## config.mk

```make
export PLATFORM = ihp-sg13g2
export DESIGN_NAME = pipeline_ctrl_flat
export DESIGN_NICKNAME = d
export VERILOG_FILES = /design/src/rtl/cpu_ctrl_pkg.sv /design/src/rtl/pipeline_ctrl_if.sv /design/src/rtl/load_use_detect.sv /design/src/rtl/pipeline_ctrl.sv /design/src/flat_wrapper.sv
export SDC_FILE = /design/constraint.sdc
export NUM_CORES = 1
export LEC_CHECK = 0
export ABC_AREA = 1
export ABC_CLOCK_PERIOD_IN_PS = 1400
export BUFFER_PORTS_ARGS = -buffer_cell sg13g2_buf_2
export CORE_ASPECT_RATIO = 1.2
export CORE_MARGIN = 25
export CORE_UTILIZATION = 25
export DETAILED_ROUTE_END_ITERATION = 7
export PLACE_DENSITY = 0.48
export SLEW_MARGIN = 20
export SYNTH_ARGS = -nofsm -noshare
export SYNTH_HDL_FRONTEND = slang
export SYNTH_SLANG_ARGS = --single-unit
```

## constraint.sdc

```tcl
create_clock -name clk_i -period 1.4 [get_ports clk_i]
set_input_delay 0.14 -clock clk_i [delete_from_list [all_inputs] [get_ports clk_i]]
set_output_delay 0.14 -clock clk_i [all_outputs]
set_load 0.05 [all_outputs]
```

## src/rtl/cpu_ctrl_pkg.sv

```systemverilog
// Shared definitions for the pipeline sequencer: FSM state encoding and counter widths.
package cpu_ctrl_pkg;

  localparam int WAIT_W = 16;
  localparam int PERF_W = 32;

  typedef enum logic [1:0] {
    ST_IDLE     = 2'd0,
    ST_RUN      = 2'd1,
    ST_MEM_WAIT = 2'd2,
    ST_FAULT    = 2'd3
  } state_e;

endpackage

```

## src/rtl/pipeline_ctrl_if.sv

```systemverilog
// Hazard inputs and pipe-register control outputs shared between the sequencer and datapath.
interface pipeline_ctrl_if;

  logic        start_i;
  logic        idex_memread_i;
  logic [4:0]  idex_rt_i;
  logic [4:0]  ifid_rs_i;
  logic [4:0]  ifid_rt_i;
  logic        branch_taken_i;
  logic        dmem_req_i;
  logic        dmem_ack_i;
  logic        pc_write_o;
  logic        ifid_stall_o;
  logic        ifid_flush_o;
  logic        idex_bubble_o;
  logic        pipe_hold_o;
  logic        running_o;
  logic        fault_o;
  logic [31:0] stall_cycles_o;
  logic [31:0] flush_count_o;

  // master: the sequencer; slave: the datapath it steers
  modport master (
    input  start_i, idex_memread_i, idex_rt_i, ifid_rs_i, ifid_rt_i,
           branch_taken_i, dmem_req_i, dmem_ack_i,
    output pc_write_o, ifid_stall_o, ifid_flush_o, idex_bubble_o, pipe_hold_o,
           running_o, fault_o, stall_cycles_o, flush_count_o
  );

  modport slave (
    output start_i, idex_memread_i, idex_rt_i, ifid_rs_i, ifid_rt_i,
           branch_taken_i, dmem_req_i, dmem_ack_i,
    input  pc_write_o, ifid_stall_o, ifid_flush_o, idex_bubble_o, pipe_hold_o,
           running_o, fault_o, stall_cycles_o, flush_count_o
  );

endinterface

```

## src/rtl/load_use_detect.sv

```systemverilog
// Load-use hazard compare: EX load destination against both ID sources, r0 never hazards.
module load_use_detect (
  input  logic       memread,
  input  logic [4:0] rt_ex,
  input  logic [4:0] rs_id,
  input  logic [4:0] rt_id,
  output logic       hazard
);

  assign hazard = memread && (rt_ex != 5'd0) && ((rt_ex == rs_id) || (rt_ex == rt_id));

endmodule

```

## src/rtl/pipeline_ctrl.sv

```systemverilog
// Five-stage pipeline sequencer: start-up, load-use stall, branch flush, dmem freeze + watchdog.
// Optional perf counters enabled by defining PIPELINE_CTRL_PERF_EN.
module pipeline_ctrl
  import cpu_ctrl_pkg::*;
#(
  parameter int unsigned MEM_TIMEOUT = 64
) (
  input  logic            clk_i,
  input  logic            rst_i,
  pipeline_ctrl_if.master bus
);

  localparam logic [1:0] IDLE     = ST_IDLE;
  localparam logic [1:0] RUN      = ST_RUN;
  localparam logic [1:0] MEM_WAIT = ST_MEM_WAIT;
  localparam logic [1:0] FAULT    = ST_FAULT;

  logic [1:0]        state, state_nxt;
  logic [WAIT_W-1:0] wait_cnt, wait_cnt_nxt;
  logic              load_use, freeze;
  logic              rd_pc, rd_stall, rd_flush, rd_bubble, rd_hold;
  logic              pc_write, ifid_stall, ifid_flush, idex_bubble, pipe_hold, fault;
  logic              running;

  load_use_detect u_load_use_detect (
    .memread (bus.idex_memread_i),
    .rt_ex   (bus.idex_rt_i),
    .rs_id   (bus.ifid_rs_i),
    .rt_id   (bus.ifid_rt_i),
    .hazard  (load_use)
  );

  assign freeze = bus.dmem_req_i && !bus.dmem_ack_i;

  // RUN decode, priority freeze > flush > load-use; reused in the MEM_WAIT ack cycle
  always_comb begin
    rd_pc     = 1'b1;
    rd_stall  = 1'b0;
    rd_flush  = 1'b0;
    rd_bubble = 1'b0;
    rd_hold   = 1'b0;
    if (freeze) begin
      rd_pc    = 1'b0;
      rd_stall = 1'b1;
      rd_hold  = 1'b1;
    end else if (bus.branch_taken_i) begin
      rd_flush  = 1'b1;
      rd_bubble = 1'b1;
    end else if (load_use) begin
      rd_pc     = 1'b0;
      rd_stall  = 1'b1;
      rd_bubble = 1'b1;
    end
  end

  always_comb begin
    pc_write     = 1'b0;
    ifid_stall   = 1'b1;
    ifid_flush   = 1'b0;
    idex_bubble  = 1'b0;
    pipe_hold    = 1'b1;
    fault        = 1'b0;
    state_nxt    = state;
    wait_cnt_nxt = wait_cnt;
    case (state)
      IDLE: begin
        if (bus.start_i) state_nxt = RUN;
      end
      RUN: begin
        pc_write    = rd_pc;
        ifid_stall  = rd_stall;
        ifid_flush  = rd_flush;
        idex_bubble = rd_bubble;
        pipe_hold   = rd_hold;
        if (freeze) begin
          state_nxt    = MEM_WAIT;
          wait_cnt_nxt = WAIT_W'(1);
        end
      end
      MEM_WAIT: begin
        if (bus.dmem_ack_i) begin
          pc_write     = rd_pc;
          ifid_stall   = rd_stall;
          ifid_flush   = rd_flush;
          idex_bubble  = rd_bubble;
          pipe_hold    = rd_hold;
          state_nxt    = RUN;
          wait_cnt_nxt = '0;
        end else if (wait_cnt == WAIT_W'(MEM_TIMEOUT)) begin
          state_nxt = FAULT;
        end else begin
          wait_cnt_nxt = wait_cnt + WAIT_W'(1);
        end
      end
      FAULT: begin
        fault = 1'b1;
      end
      default: begin
        state_nxt = IDLE;
      end
    endcase
  end

  always_ff @(posedge clk_i or posedge rst_i) begin
    if (rst_i) begin
      state    <= IDLE;
      wait_cnt <= '0;
    end else begin
      state    <= state_nxt;
      wait_cnt <= wait_cnt_nxt;
    end
  end

  assign running = (state == RUN) || (state == MEM_WAIT);

  assign bus.pc_write_o    = pc_write;
  assign bus.ifid_stall_o  = ifid_stall;
  assign bus.ifid_flush_o  = ifid_flush;
  assign bus.idex_bubble_o = idex_bubble;
  assign bus.pipe_hold_o   = pipe_hold;
  assign bus.running_o     = running;
  assign bus.fault_o       = fault;

`ifdef PIPELINE_CTRL_PERF_EN
  logic [PERF_W-1:0] stall_cnt, flush_cnt;

  // both counters stick at all-ones rather than wrapping
  always_ff @(posedge clk_i or posedge rst_i) begin
    if (rst_i) begin
      stall_cnt <= '0;
      flush_cnt <= '0;
    end else begin
      if (running && !pc_write && (stall_cnt != '1)) stall_cnt <= stall_cnt + PERF_W'(1);
      if (ifid_flush && (flush_cnt != '1))           flush_cnt <= flush_cnt + PERF_W'(1);
    end
  end

  assign bus.stall_cycles_o = stall_cnt;
  assign bus.flush_count_o  = flush_cnt;
`else
  assign bus.stall_cycles_o = '0;
  assign bus.flush_count_o  = '0;
`endif

endmodule

```

## src/flat_wrapper.sv

```systemverilog
// flat-port wrapper written by rule: the top's interface ports become plain ports
module pipeline_ctrl_flat import cpu_ctrl_pkg::*;
#(
  parameter int unsigned MEM_TIMEOUT = 64
)
  (clk_i, rst_i, bus_start_i, bus_idex_memread_i, bus_idex_rt_i, bus_ifid_rs_i, bus_ifid_rt_i, bus_branch_taken_i, bus_dmem_req_i, bus_dmem_ack_i, bus_pc_write_o, bus_ifid_stall_o, bus_ifid_flush_o, bus_idex_bubble_o, bus_pipe_hold_o, bus_running_o, bus_fault_o, bus_stall_cycles_o, bus_flush_count_o);
  pipeline_ctrl_if bus_i ();
  input  logic clk_i;
  input  logic rst_i;
  input wire logic [$bits(bus_i.start_i)-1:0] bus_start_i;
  input wire logic [$bits(bus_i.idex_memread_i)-1:0] bus_idex_memread_i;
  input wire logic [$bits(bus_i.idex_rt_i)-1:0] bus_idex_rt_i;
  input wire logic [$bits(bus_i.ifid_rs_i)-1:0] bus_ifid_rs_i;
  input wire logic [$bits(bus_i.ifid_rt_i)-1:0] bus_ifid_rt_i;
  input wire logic [$bits(bus_i.branch_taken_i)-1:0] bus_branch_taken_i;
  input wire logic [$bits(bus_i.dmem_req_i)-1:0] bus_dmem_req_i;
  input wire logic [$bits(bus_i.dmem_ack_i)-1:0] bus_dmem_ack_i;
  output wire logic [$bits(bus_i.pc_write_o)-1:0] bus_pc_write_o;
  output wire logic [$bits(bus_i.ifid_stall_o)-1:0] bus_ifid_stall_o;
  output wire logic [$bits(bus_i.ifid_flush_o)-1:0] bus_ifid_flush_o;
  output wire logic [$bits(bus_i.idex_bubble_o)-1:0] bus_idex_bubble_o;
  output wire logic [$bits(bus_i.pipe_hold_o)-1:0] bus_pipe_hold_o;
  output wire logic [$bits(bus_i.running_o)-1:0] bus_running_o;
  output wire logic [$bits(bus_i.fault_o)-1:0] bus_fault_o;
  output wire logic [$bits(bus_i.stall_cycles_o)-1:0] bus_stall_cycles_o;
  output wire logic [$bits(bus_i.flush_count_o)-1:0] bus_flush_count_o;
  assign bus_i.start_i = bus_start_i;
  assign bus_i.idex_memread_i = bus_idex_memread_i;
  assign bus_i.idex_rt_i = bus_idex_rt_i;
  assign bus_i.ifid_rs_i = bus_ifid_rs_i;
  assign bus_i.ifid_rt_i = bus_ifid_rt_i;
  assign bus_i.branch_taken_i = bus_branch_taken_i;
  assign bus_i.dmem_req_i = bus_dmem_req_i;
  assign bus_i.dmem_ack_i = bus_dmem_ack_i;
  assign bus_pc_write_o = bus_i.pc_write_o;
  assign bus_ifid_stall_o = bus_i.ifid_stall_o;
  assign bus_ifid_flush_o = bus_i.ifid_flush_o;
  assign bus_idex_bubble_o = bus_i.idex_bubble_o;
  assign bus_pipe_hold_o = bus_i.pipe_hold_o;
  assign bus_running_o = bus_i.running_o;
  assign bus_fault_o = bus_i.fault_o;
  assign bus_stall_cycles_o = bus_i.stall_cycles_o;
  assign bus_flush_count_o = bus_i.flush_count_o;
  pipeline_ctrl #(.MEM_TIMEOUT(MEM_TIMEOUT)) u_core (.clk_i(clk_i), .rst_i(rst_i), .bus(bus_i));
endmodule
```

=== Yosys cells after proc, flatten, opt, wreduce, memory -nomap -nowiden ===
Index checks and enable logic that the tools add are counted.

* Add/subtract/negate cells: 1
* Multipliers: 0
* Div/mod/pow operators: 0
* Magnitude comparators: 0
* Equal/unequal tests: 10
* Shifts and indexed selects: 0
* Muxes and demuxes: 31
* Bitwise gates (word level): 0
* Reductions and logical operators: 12

{| class="wikitable"
|+ Operator list
! cell !! count
|-
| $mux 16 || 3
|-
| $pmux 16 s2 || 1
|-
| $mux 1 || 17
|-
| $add 16x1->16 const B || 1
|-
| $eq 16x7->1 const B || 1
|-
| $eq 5x5->1 || 2
|-
| $pmux 1 s2 || 5
|-
| $mux 2 || 4
|-
| $pmux 2 s3 || 1
|-
| $reduce_bool 5->1 || 1
|-
| $eq 2x2->1 const B || 2
|-
| $reduce_and 4->1 || 1
|-
| $logic_and 1x1->1 || 3
|-
| $ne 3x2->1 const B || 1
|-
| $ne 3x3->1 const B || 1
|-
| $reduce_and 3->1 || 1
|-
| $reduce_bool 3->1 || 1
|-
| $eq 2x1->1 const B || 1
|-
| $logic_not 2->1 || 1
|-
| $logic_or 1x1->1 || 2
|-
| $ne 2x1->1 const B || 1
|-
| $ne 2x2->1 const B || 1
|-
| $reduce_bool 2->1 || 1
|-
| $logic_not 1->1 || 1
|}

* Register bits: 18
* Latch bits: 0
* Memory bits (writable): 0
* ROM bits: 0
* Input bits: 22
* Output and inout bits: 71
* Logic and storage cells: 56
* Memories: 0

=== Logic depth before layout (Yosys ltp) ===
Gate-level depths: netlist (run 1).

* Depth in word-level cells: 8
* Gate-level depth with buffers: 11
* Mapped depth without buffers: 11

=== Cells and area by module ===
Synthesis (run 1) repeated with hierarchy kept, for this count alone.

* Cells, all modules: 255
* Area, all modules: 2790.5 sq um

{| class="wikitable"
|+ Modules (own cells, without submodules)
! module !! times used !! cells an instance !! area an instance (sq um) !! sequential area each (sq um)
|-
| pipeline_ctrl || 1 || 225 || 2505.6 || 881.8
|-
| load_use_detect || 1 || 30 || 284.9 || 0.0
|}

=== Worst setup path after synthesis (run 1) ===
OpenSTA, ideal clock, no wires.

* Path kind: register to output
* From: reg u_core.state[1]
* To: out bus_ifid_stall_o
* Arrival: 1.559 ns
* Data required time: 1.260 ns
* Slack: -0.299 ns
* Cell stages (with the launch flop): 7
* Path buffers: 0
* Cells stage by stage: dfrbpq_1 inv_4 nand2_2 a21oi_1 a21oi_1 nor2_1 a21oi_1

* Cells in the longest elaborated chain, start to end: 2
* Elaborated cells on any way between the ends: 3
* Classes of those cells: eq/ne (2); mux (1)

{| class="wikitable"
|+ RTL lines
! item !! line !! source
|-
| start: declaration || pipeline_ctrl.sv:18 || <nowiki>logic [1:0] state, state_nxt;</nowiki>
|-
| start signal: assignment || pipeline_ctrl.sv:109 || <nowiki>state <= state_nxt;</nowiki>
|-
| $eq 2x2->1 or $eq 2x1->1 (tied branches) || pipeline_ctrl.sv:65 || <nowiki>case (state)</nowiki>
|-
| $pmux 1 s2 * || pipeline_ctrl.sv:65 ||
|-
| end: declaration || flat_wrapper.sv:19 || <nowiki>output wire logic [$bits(bus_i.ifid_stall_o)-1:0] bus_ifid_stall_o;</nowiki>
|}

Mark *: on every way between the ends. The rest lies on a longest branch, timed or not.

=== Worst setup path after layout (run 1) ===
* From: reg u_core.wait_cnt[5]
* To: reg u_core.wait_cnt[15]

* Cells in the longest elaborated chain, start to end: 4
* Elaborated cells on any way between the ends: 7
* Classes of those cells: add/sub (1); eq/ne (2); mux (3); reduce/logical (1)

{| class="wikitable"
|+ RTL lines
! item !! line !! source
|-
| start: declaration || pipeline_ctrl.sv:19 || <nowiki>logic [WAIT_W-1:0] wait_cnt, wait_cnt_nxt;</nowiki>
|-
| start signal: assignment || pipeline_ctrl.sv:110 || <nowiki>wait_cnt <= wait_cnt_nxt;</nowiki>
|-
| $add 16x1->16 || pipeline_ctrl.sv:92 || <nowiki>wait_cnt_nxt = wait_cnt + WAIT_W'(1);</nowiki>
|-
| $mux 16 || pipeline_ctrl.sv:89 || <nowiki>end else if (wait_cnt == WAIT_W'(MEM_TIMEOUT)) begin</nowiki>
|-
| $mux 16 || pipeline_ctrl.sv:81 || <nowiki>if (bus.dmem_ack_i) begin</nowiki>
|-
| $pmux 16 s2 || pipeline_ctrl.sv:65 ||
|}

Several ways; a longest one is shown, not always the timed one. The select of a mux whose other input is x is not followed.
A chain may end at the register's enable or synchronous reset.

==> impl_metrics.tcl, run 1 <==
set metrics [dict create \
    grt-ovfl-total 0 \
    cts_resized 0 \
    max_cap_violations 0 \
    ctsLongestPathBuffers 2 \
    seq_area_frac_synth_pct 33.43 \
    wl_metal3_um 3086 \
    first_global_vias 1329 \
    irDropWorstVdd_v 0.004954 \
    wl_per_cell_um 24.05 \
    synth_seq_cells 18 \
    post-cts-setup-buffers 0 \
    track_usage_pct 3.817 \
    slowest_delay_ps 240 \
    clock_skew_ps 5.034 \
    syn_area_mm2 0.002638 \
    start_util_pct 25.84 \
    worst_setup_path_start_kind "flop" \
    hold_buffers 0 \
    avgSynthCellArea_um2 11.47 \
    path_class "reg2reg" \
    final_cell_mix "tielo, buf_2, inv_1" \
    clkTransAtPathRegs_ps 40 \
    drt.antenna.violating_nets 0 \
    gp_congestion 0.5832 \
    wl_metal2_um 3305 \
    grt_setup_unrepaired "no" \
    path_buf_inv 1 \
    post-place-ws_ps 199.4 \
    path_cells "inv_2, nor3_1, nand2b_1, nor2_2, nand3_1, nor2b_2, nand3_1, nand2_1, nand2_1, nor2b_1" \
    critPathMaxFanout 5 \
    htreeDepth 2 \
    setup_ws_ps 175.1 \
    die_h_um 162.5 \
    clock_latency_ps 190 \
    placed_cell_area_mm2 0.002919 \
    antenna_found_initial 0 \
    num_rows 29 \
    design.core.area_mm2 0.01021 \
    die_w_um 143.8 \
    cellLeakagePower_uw 0.4543 \
    maxSlewViolCount 0 \
    area_growth_syn_to_layout_pct 13.82 \
    cts_tree "built" \
    fin_setup_tns_ps 0 \
    drv_fanout 0 \
    critPathRequiredTime_ps 1480 \
    cts.sinks 18 \
    period_minus_slack_ps 1225 \
    n_tap_cell 0 \
    drive_above_1_share_pct 21.72 \
    detailed_place_hpwl_um 5676 \
    first_iter_violations 89 \
    tightest_slew_ps 239.3 \
    status "completed" \
    insertedDiodeCount 0 \
    cts_buffers 5 \
    port_buffers 28 \
    route.detailed.drc 0 \
    hold_viol 0 \
    ioPinCount 93 \
    clock.fmax_ghz 0.8164 \
    cp_slowest_cell "dfrbpq_1" \
    routed_wirelength_um 6422 \
    avgViaCountPerCell 4.509 \
    fin_crit_sh_pct 87.49 \
    num_vias 1204 \
    yosys_warnings 1 \
    arrival_ps 1300 \
    layout_commonest_cell "tielo" \
    cts_root_buf "buf_4" \
    setup_viol 0 \
    end_kind "flop" \
    min_path_type "in2async" \
    slew_headroom_pct 90.45 \
    power_density_mw_per_mm2 683.3 \
    wl_metal4_um 30 \
    synthCells 230 \
    final_area_mm2 0.003003 \
    nets 289 \
    grt_pass1_wl_um 9388 \
    drt_first_pass_iters 4 \
    grt_start_max_net_pins 9 \
    dieArea_mm2 0.02337 \
    synth_cell_type_count 26 \
    crit_family "simple AND/OR/NAND/NOR gates" \
]
-- logic make-up after synthesis --
group / count (synthesis) / synth area share (%)
AND/OR/NAND/NOR: 81 / 27.37
buffers and inverters: 95 / 24.69
flip-flops: 18 / 33.43
XOR/XNOR: 8 / 4.402
AO/OA/AOI/OAI: 27 / 9.830
other: 1 / 0.2751
-- area by class of cell --
cell class | count | area (um^2)
clock inverter | 2 | 10.89
tie | 64 | 464.5
inverter | 31 | 186.9
multi-input combinational | 116 | 1109
clock buffer | 5 | 72.58
timing repair buffer | 31 | 277.6
sequential | 18 | 881.8
fill | 723 | 7205
-- flip-flops by register name (all words and copies together) (netlist names) --
signal and flops:
u_core.wait_cnt 16, u_core.state 2
-- metal layers --
layer / vias to the layer above / part of all wire, % / track usage (%)
Metal1: 684 / - / -
Metal2: 514 / 51 / 8.860
Metal3: 6 / 48 / 6.611
Metal4: 0 / 0.47 / 0
Metal5: - / 0 / 0
-- worst reg2reg max path: stages, from the launching register on --
cell and delay (ps):
dfrbpq_1 240, inv_2 60, nor3_1 120, nand2b_1 90, nor2_2 80, nand3_1 140
nor2b_2 120, nand3_1 120, nand2_1 60, nand2_1 50, nor2b_1 40
-- power breakdown --
group / switching (uW) / internal, uW
registers: 39.0 / 796
clock network: 134 / 136
logic: 717 / 230
-- final timing paths --
check,startpoint,to,slack (ps),cells past startpoint
max in group asynchronous,rst_i,u_core.wait_cnt[3],900,3
worst min-delay path,rst_i,u_core.wait_cnt[14],190,2
worst min register to register,u_core.wait_cnt[12],u_core.wait_cnt[12],310,2
min in group clk_i,bus_dmem_ack_i,u_core.wait_cnt[0],220,4
worst max-delay path,u_core.wait_cnt[5],u_core.wait_cnt[15],180,10
worst max register to register,u_core.wait_cnt[5],u_core.wait_cnt[15],180,10
-- per-stage QoR --
step                hold slack [ps]  util [%]  instances  total power [uW]
floorplan                     273.8         -        293              1596
detailed placement            302.6     28.60        260              1784
global route                  210.2     29.42        267              2178
global placement              292.6     28.60        260              1793
CTS                           201.8     29.42        267              2056
finish                        193.6     29.42        267              2052
-- Yosys cell counts --
library cell,count,share of area [%]
inv_1,25,5.2
and3_1,1,0.48
nor2b_1,2,0.69
nor2_2,6,2.5
nand3b_1,1,0.48
a21o_1,2,0.96
nand2_2,5,2.1
inv_2,4,1.1
nand4_1,3,1.2
dfrbpq_1,18,33
nor4_1,1,0.41
inv_4,2,0.83
nor2_1,22,6.1
a22oi_1,4,1.6
nor2b_2,2,0.96
a21oi_1,14,4.8
buf_1,64,18
nand2b_1,2,0.69
nor3_2,3,1.9
o21ai_1,7,2.4
tielo,1,0.28
nor3_1,6,2.1
nand3_1,7,2.4
xor2_1,3,1.7
xnor2_1,5,2.8
nand2_1,20,5.5
Power figures use the tool's default switching activity.
==> run 2: changes to the inputs <==
--- a/config.mk
+++ b/config.mk
@@ -10,9 +10,10 @@
 export BUFFER_PORTS_ARGS = -buffer_cell sg13g2_buf_2
 export CORE_ASPECT_RATIO = 1.2
 export CORE_MARGIN = 25
-export CORE_UTILIZATION = 25
+export CORE_UTILIZATION = 47
 export DETAILED_ROUTE_END_ITERATION = 7
-export PLACE_DENSITY = 0.48
+export PLACE_DENSITY = 0.82
+export SKIP_CTS_REPAIR_TIMING = 1
 export SLEW_MARGIN = 20
 export SYNTH_ARGS = -nofsm -noshare
 export SYNTH_HDL_FRONTEND = slang
==> impl_metrics.tcl, run 2 (synthesized netlist as in run 1, its figures left out) <==
set metrics [dict create \
    grt-ovfl-total 0 \
    drive_above_1_share_pct 21.35 \
    path_cells "inv_4, nor2_2, inv_1, nor2_1, inv_1, nand2_1, inv_1, nor3_1" \
    htreeDepth 2 \
    max_cap_violations 0 \
    insertedDiodeCount 0 \
    final_cell_mix "tielo, buf_2, inv_1" \
    reg_top3 "u_core.wait_cnt: 16 flops, u_core.state: 2 flops" \
    arrival_ps 1230 \
    cp_slowest_cell "dfrbpq_1" \
    die_w_um 118.4 \
    clkTransAtPathRegs_ps 40 \
    setup_ws_ps 224.1 \
    detailed_place_hpwl_um 5290 \
    ioPinCount 93 \
    combPwrFrac_pct 46.1 \
    end_kind "flop" \
    post-place-ws_ps 233.2 \
    path_class "reg2reg" \
    clock_skew_ps 5.687 \
    grt_pass1_wl_um 9180 \
    gp_congestion 0.5735 \
    critPathRequiredTime_ps 1460 \
    wl_metal2_um 3382 \
    power.switching_uw 871.5 \
    reg2reg_slack_ps 220 \
    ctsLongestPathBuffers 2 \
    fin_setup_tns_ps 0 \
    num_rows 21 \
    power_density_mw_per_mm2 676.1 \
    clock.fmax_ghz 0.8504 \
    drt.antenna.violating_nets 0 \
    nets 289 \
    holdPathEnd "u_core.wait_cnt[0]" \
    r2r-end "u_core.wait_cnt[12]" \
    seqPwrFrac_pct 41.3 \
    num_vias 1220 \
    wl_metal3_um 2476 \
    cts.sinks 18 \
    path_buf_inv 4 \
    antenna_found_initial 0 \
    irDropWorstVdd_v 0.005055 \
    first_global_vias 1312 \
    crit_family "simple AND/OR/NAND/NOR gates" \
    seqCellArea_um2 881.8 \
    status "completed" \
    r2r_start "u_core.state[1]" \
    largest_register_ffs 16 \
    cts_buffers 5 \
    placed_cell_area_mm2 0.002918 \
    cpMostUsedCell "inv_1" \
    min_path_type "in2reg" \
    hold-path-cell-count 4 \
    first_iter_violations 73 \
    power_frac_clock_pct 12.6 \
    cts_tree "built" \
    tightest_slew_ps 202.7 \
    routed_wirelength_um 5966 \
    slew_headroom_pct 91.92 \
    fin_crit_sh_pct 83.99 \
    worstRegToRegCells 8 \
    instances_no_fill 267 \
    top_register "u_core.wait_cnt" \
    switching_share_pct 42.95 \
    period_minus_slack_ps 1176 \
    maxSlewViolCount 0 \
    clock_latency_ps 190 \
    route.detailed.drc 0 \
    setup_viol 0 \
    grt_start_max_net_pins 9 \
    drv_fanout 0 \
    fillers 310 \
    wl_per_cell_um 22.34 \
    avgViaCountPerCell 4.569 \
    n_tap_cell 0 \
    area_growth_syn_to_layout_pct 13.76 \
    slowest_delay_ps 210 \
    cellLeakagePower_uw 0.1575 \
    worst_setup_path_start_kind "flop" \
    design.core.area_mm2 0.005372 \
    start_util_pct 49.11 \
    internal_power_uw 1157 \
    die_h_um 132.1 \
    fin_total_pwr_uw 2029 \
    port_buffers 28 \
    hp-start "bus_dmem_ack_i" \
    multiInputGateArea_mm2 0.001109 \
    path_depth 8 \
    dieArea_mm2 0.01564 \
    track_usage_pct 5.489 \
    cts_root_buf "buf_4" \
    layout_commonest_cell "tielo" \
    critPathMaxFanout 7 \
    dp.cells 260 \
    wl_metal4_um 107 \
    hold_viol 0 \
    drt_first_pass_iters 4 \
    final_area_mm2 0.003001 \
    grt_setup_unrepaired "no" \
]
run 2: cell count changes in the layout (fill, tap and decap cells not counted):
cell	previous run	this run
buf_2	29	28
buf_1	2	3
run 2: how the worst max path moves through the flow:
stage / startpoint / to / slack [ps]
after global placement: u_core.state[1] / u_core.wait_cnt[10] / 240
after global routing: u_core.wait_cnt[5] / u_core.wait_cnt[15] / 80
final: u_core.state[1] / u_core.wait_cnt[12] / 220
after CTS: u_core.state[1] / u_core.wait_cnt[10] / 220
after floorplan: u_core.state[0] / bus_ifid_stall_o / 30
after detailed placement: u_core.state[1] / u_core.wait_cnt[10] / 230
run 2: layout make-up:
cell class | count | share of cell area (%)
Clock buffer | 5 | 2.418
Clock inverter | 2 | 0.3628
Inverter | 31 | 6.227
Multi-Input combinational cell | 116 | 36.94
Sequential cell | 18 | 29.38
Tie cell | 64 | 15.48
Timing Repair Buffer | 31 | 9.190
run 2: stage by stage:
step / hold slack (ps) / util, %
2_1_floorplan: 273.8 / -
3_3_place_gp: 290.3 / 54.31
3_5_place_dp: 290.3 / 54.31
4_1_cts: 195.0 / 55.86
5_1_grt: 198.3 / 55.86
6_report: 204.1 / 55.86
run 2: power by group through the flow:
stage	Combinational (uW)	Sequential [uW]	Clock [uW]
after CTS	927	838	264
after floorplan	759	838	0
final	935	837	257
after detailed placement	924	846	0
after global placement	924	845	0
after global routing	1030	842	297
run 2: worst reg2reg max path, stage by stage, from the launching register on:
cell and delay, ps:
dfrbpq_1 210, inv_4 40, nor2_2 110, inv_1 50
nor2_1 90, inv_1 130, nand2_1 160, inv_1 130
nor3_1 130
run 2: layer usage:
metal   share of wire [%]  global-route usage (%)  vias up
Metal5                  0                       0        -
Metal4                1.8                       0        0
Metal1                  -                       -      683
Metal2                 57                   14.13      513
Metal3                 42                   8.465       24
==> run 3: changes to the inputs <==
--- a/config.mk
+++ b/config.mk
@@ -6,7 +6,7 @@
 export NUM_CORES = 1
 export LEC_CHECK = 0
 export ABC_AREA = 1
-export ABC_CLOCK_PERIOD_IN_PS = 1400
+export ABC_CLOCK_PERIOD_IN_PS = 1170
 export BUFFER_PORTS_ARGS = -buffer_cell sg13g2_buf_2
 export CORE_ASPECT_RATIO = 1.2
 export CORE_MARGIN = 25
==> constraint.sdc (replaced) <==
create_clock -name clk_i -period 1.17 [get_ports clk_i]
set_input_delay 0.117 -clock clk_i [delete_from_list [all_inputs] [get_ports clk_i]]
set_output_delay 0.117 -clock clk_i [all_outputs]
set_load 0.05 [all_outputs]
==> impl_metrics.tcl, run 3 (synthesized netlist as in run 1, its figures left out) <==
set metrics [dict create \
    grt_start_max_net_pins 9 \
    post-place-ws_ps -38.96 \
    dieArea_mm2 0.01564 \
    cts.sinks 18 \
    wl_per_cell_um 22.98 \
    die_h_um 132.1 \
    n_tap_cell 0 \
    fillers 294 \
    placed_cell_area_mm2 0.002974 \
    status "completed" \
    fin_crit_sh_pct 99.08 \
    cts_tree "built" \
    drv_fanout 0 \
    grt_setup_unrepaired "yes" \
    instances_no_fill 297 \
    period_minus_slack_ps 1159 \
    routed_wirelength_um 6826 \
    htreeDepth 2 \
    hold_viol 0 \
    multiInputGateArea_mm2 0.001154 \
    gp_congestion 0.5767 \
    power_density_mw_per_mm2 806.5 \
    grtUsagemetal4_pct 0 \
    start_util_pct 49.11 \
    irDropWorstVdd_v 0.007892 \
    detailed_place_hpwl_um 5509 \
    setup_ws_ps 10.75 \
    die_w_um 118.4 \
    first_iter_violations 96 \
    ioPinCount 93 \
    cts_root_buf "buf_4" \
    grt_pass1_wl_um 9309 \
    maxSlewViolCount 0 \
    drt_first_pass_iters 4 \
    setup_viol 0 \
    reg2reg_slack_ps 10 \
    max_cap_violations 0 \
    worst_setup_path_start_kind "flop" \
    metal3_usage_pct 8.603 \
    antenna_found_initial 0 \
    ctsLongestPathBuffers 2 \
    design.core.area_mm2 0.005372 \
    top_register "u_core.wait_cnt" \
    route.detailed.drc 0 \
    track_usage_pct 5.561 \
    critPathRequiredTime_ps 1240 \
    clock_skew_ps 5.126 \
    cellLeakagePower_uw 0.1436 \
    clock.fmax_ghz 0.8626 \
    clock_latency_ps 190 \
    largest_register_ffs 16 \
    insertedDiodeCount 0 \
    min_path_type "in2reg" \
    avgViaCountPerCell 4.677 \
    end_kind "flop" \
    busiest_layer "Metal2" \
    area_growth_syn_to_layout_pct 26.62 \
    gr-usage-metal2_pct 14.28 \
    tightest_slew_ps 231.7 \
    final_cell_mix "tielo, buf_1, buf_2" \
    clkTransAtPathRegs_ps 40 \
    drt.antenna.violating_nets 0 \
    num_vias 1389 \
    hold_slack_ps 174.7 \
    seqCellArea_um2 890.9 \
    arrival_ps 1230 \
    nets 319 \
    cts_buffers 5 \
    port_buffers 28 \
    layout_commonest_cell "tielo" \
    grt-ovfl-total 0 \
    first_global_vias 1339 \
    num_rows 21 \
    path_class "reg2reg" \
    slew_headroom_pct 90.76 \
    final_area_mm2 0.003340 \
    dp.cells 267 \
    drive_above_1_share_pct 27.27 \
    reg_top3 "u_core.wait_cnt: 16 flops, u_core.state: 2 flops" \
    critPathMaxFanout 4 \
]
## run 3: worst paths after layout
check | end | from | cells past startpoint
min in group asynchronous | u_core.wait_cnt[2] | rst_i | 2
max in group asynchronous | u_core.wait_cnt[1] | rst_i | 3
worst min register to register | u_core.wait_cnt[2] | u_core.wait_cnt[2] | 2
worst max-delay path | u_core.wait_cnt[15] | u_core.wait_cnt[3] | 12
worst max register to register | u_core.wait_cnt[15] | u_core.wait_cnt[3] | 12
worst min-delay path | u_core.wait_cnt[0] | bus_dmem_ack_i | 4
## run 3: area by class of cell
cell class | count | area share [%]
inverter | 31 | 5.921
clock inverter | 2 | 0.3259
timing repair buffer | 61 | 16.46
clock buffer | 5 | 2.173
sequential | 18 | 26.67
multi-input combinational | 116 | 34.55
tie | 64 | 13.91
## run 3: report_power, final
part | internal [uW] | switching (uW)
Combinational | 430 | 940
Clock | 162 | 144
Sequential | 964 | 53.2
Total | 1560 | 1140
## run 3: worst max-delay path, cell delays in order, from the launching register on
cell and delay [ps]:
dfrbpq_2 210, buf_1 80, nor2_1 40, nand2_1 50, nor2_2 50, nand3_1 60
buf_1 80, nand3_1 100, nor2b_2 100, nand3_1 110, nand2_1 60, nand2_1 50
nor2b_1 50
## run 3: layer usage
metal | wire length (um) | part of all wire, %
Metal5 | 20 | 0.29
Metal4 | 207 | 3.0
Metal2 | 3836 | 56
Metal3 | 2762 | 40
## run 3: through the flow
stage / TNS, ps / util (%) / power, uW
2_1_floorplan: 0 / - / 1913
3_3_place_gp: -0.1962 / 55.35 / 2132
3_5_place_dp: -41.25 / 55.35 / 2144
4_1_cts: -81.55 / 56.91 / 2446
5_1_grt: -729.9 / 62.17 / 2851
6_report: 0 / 62.17 / 2694
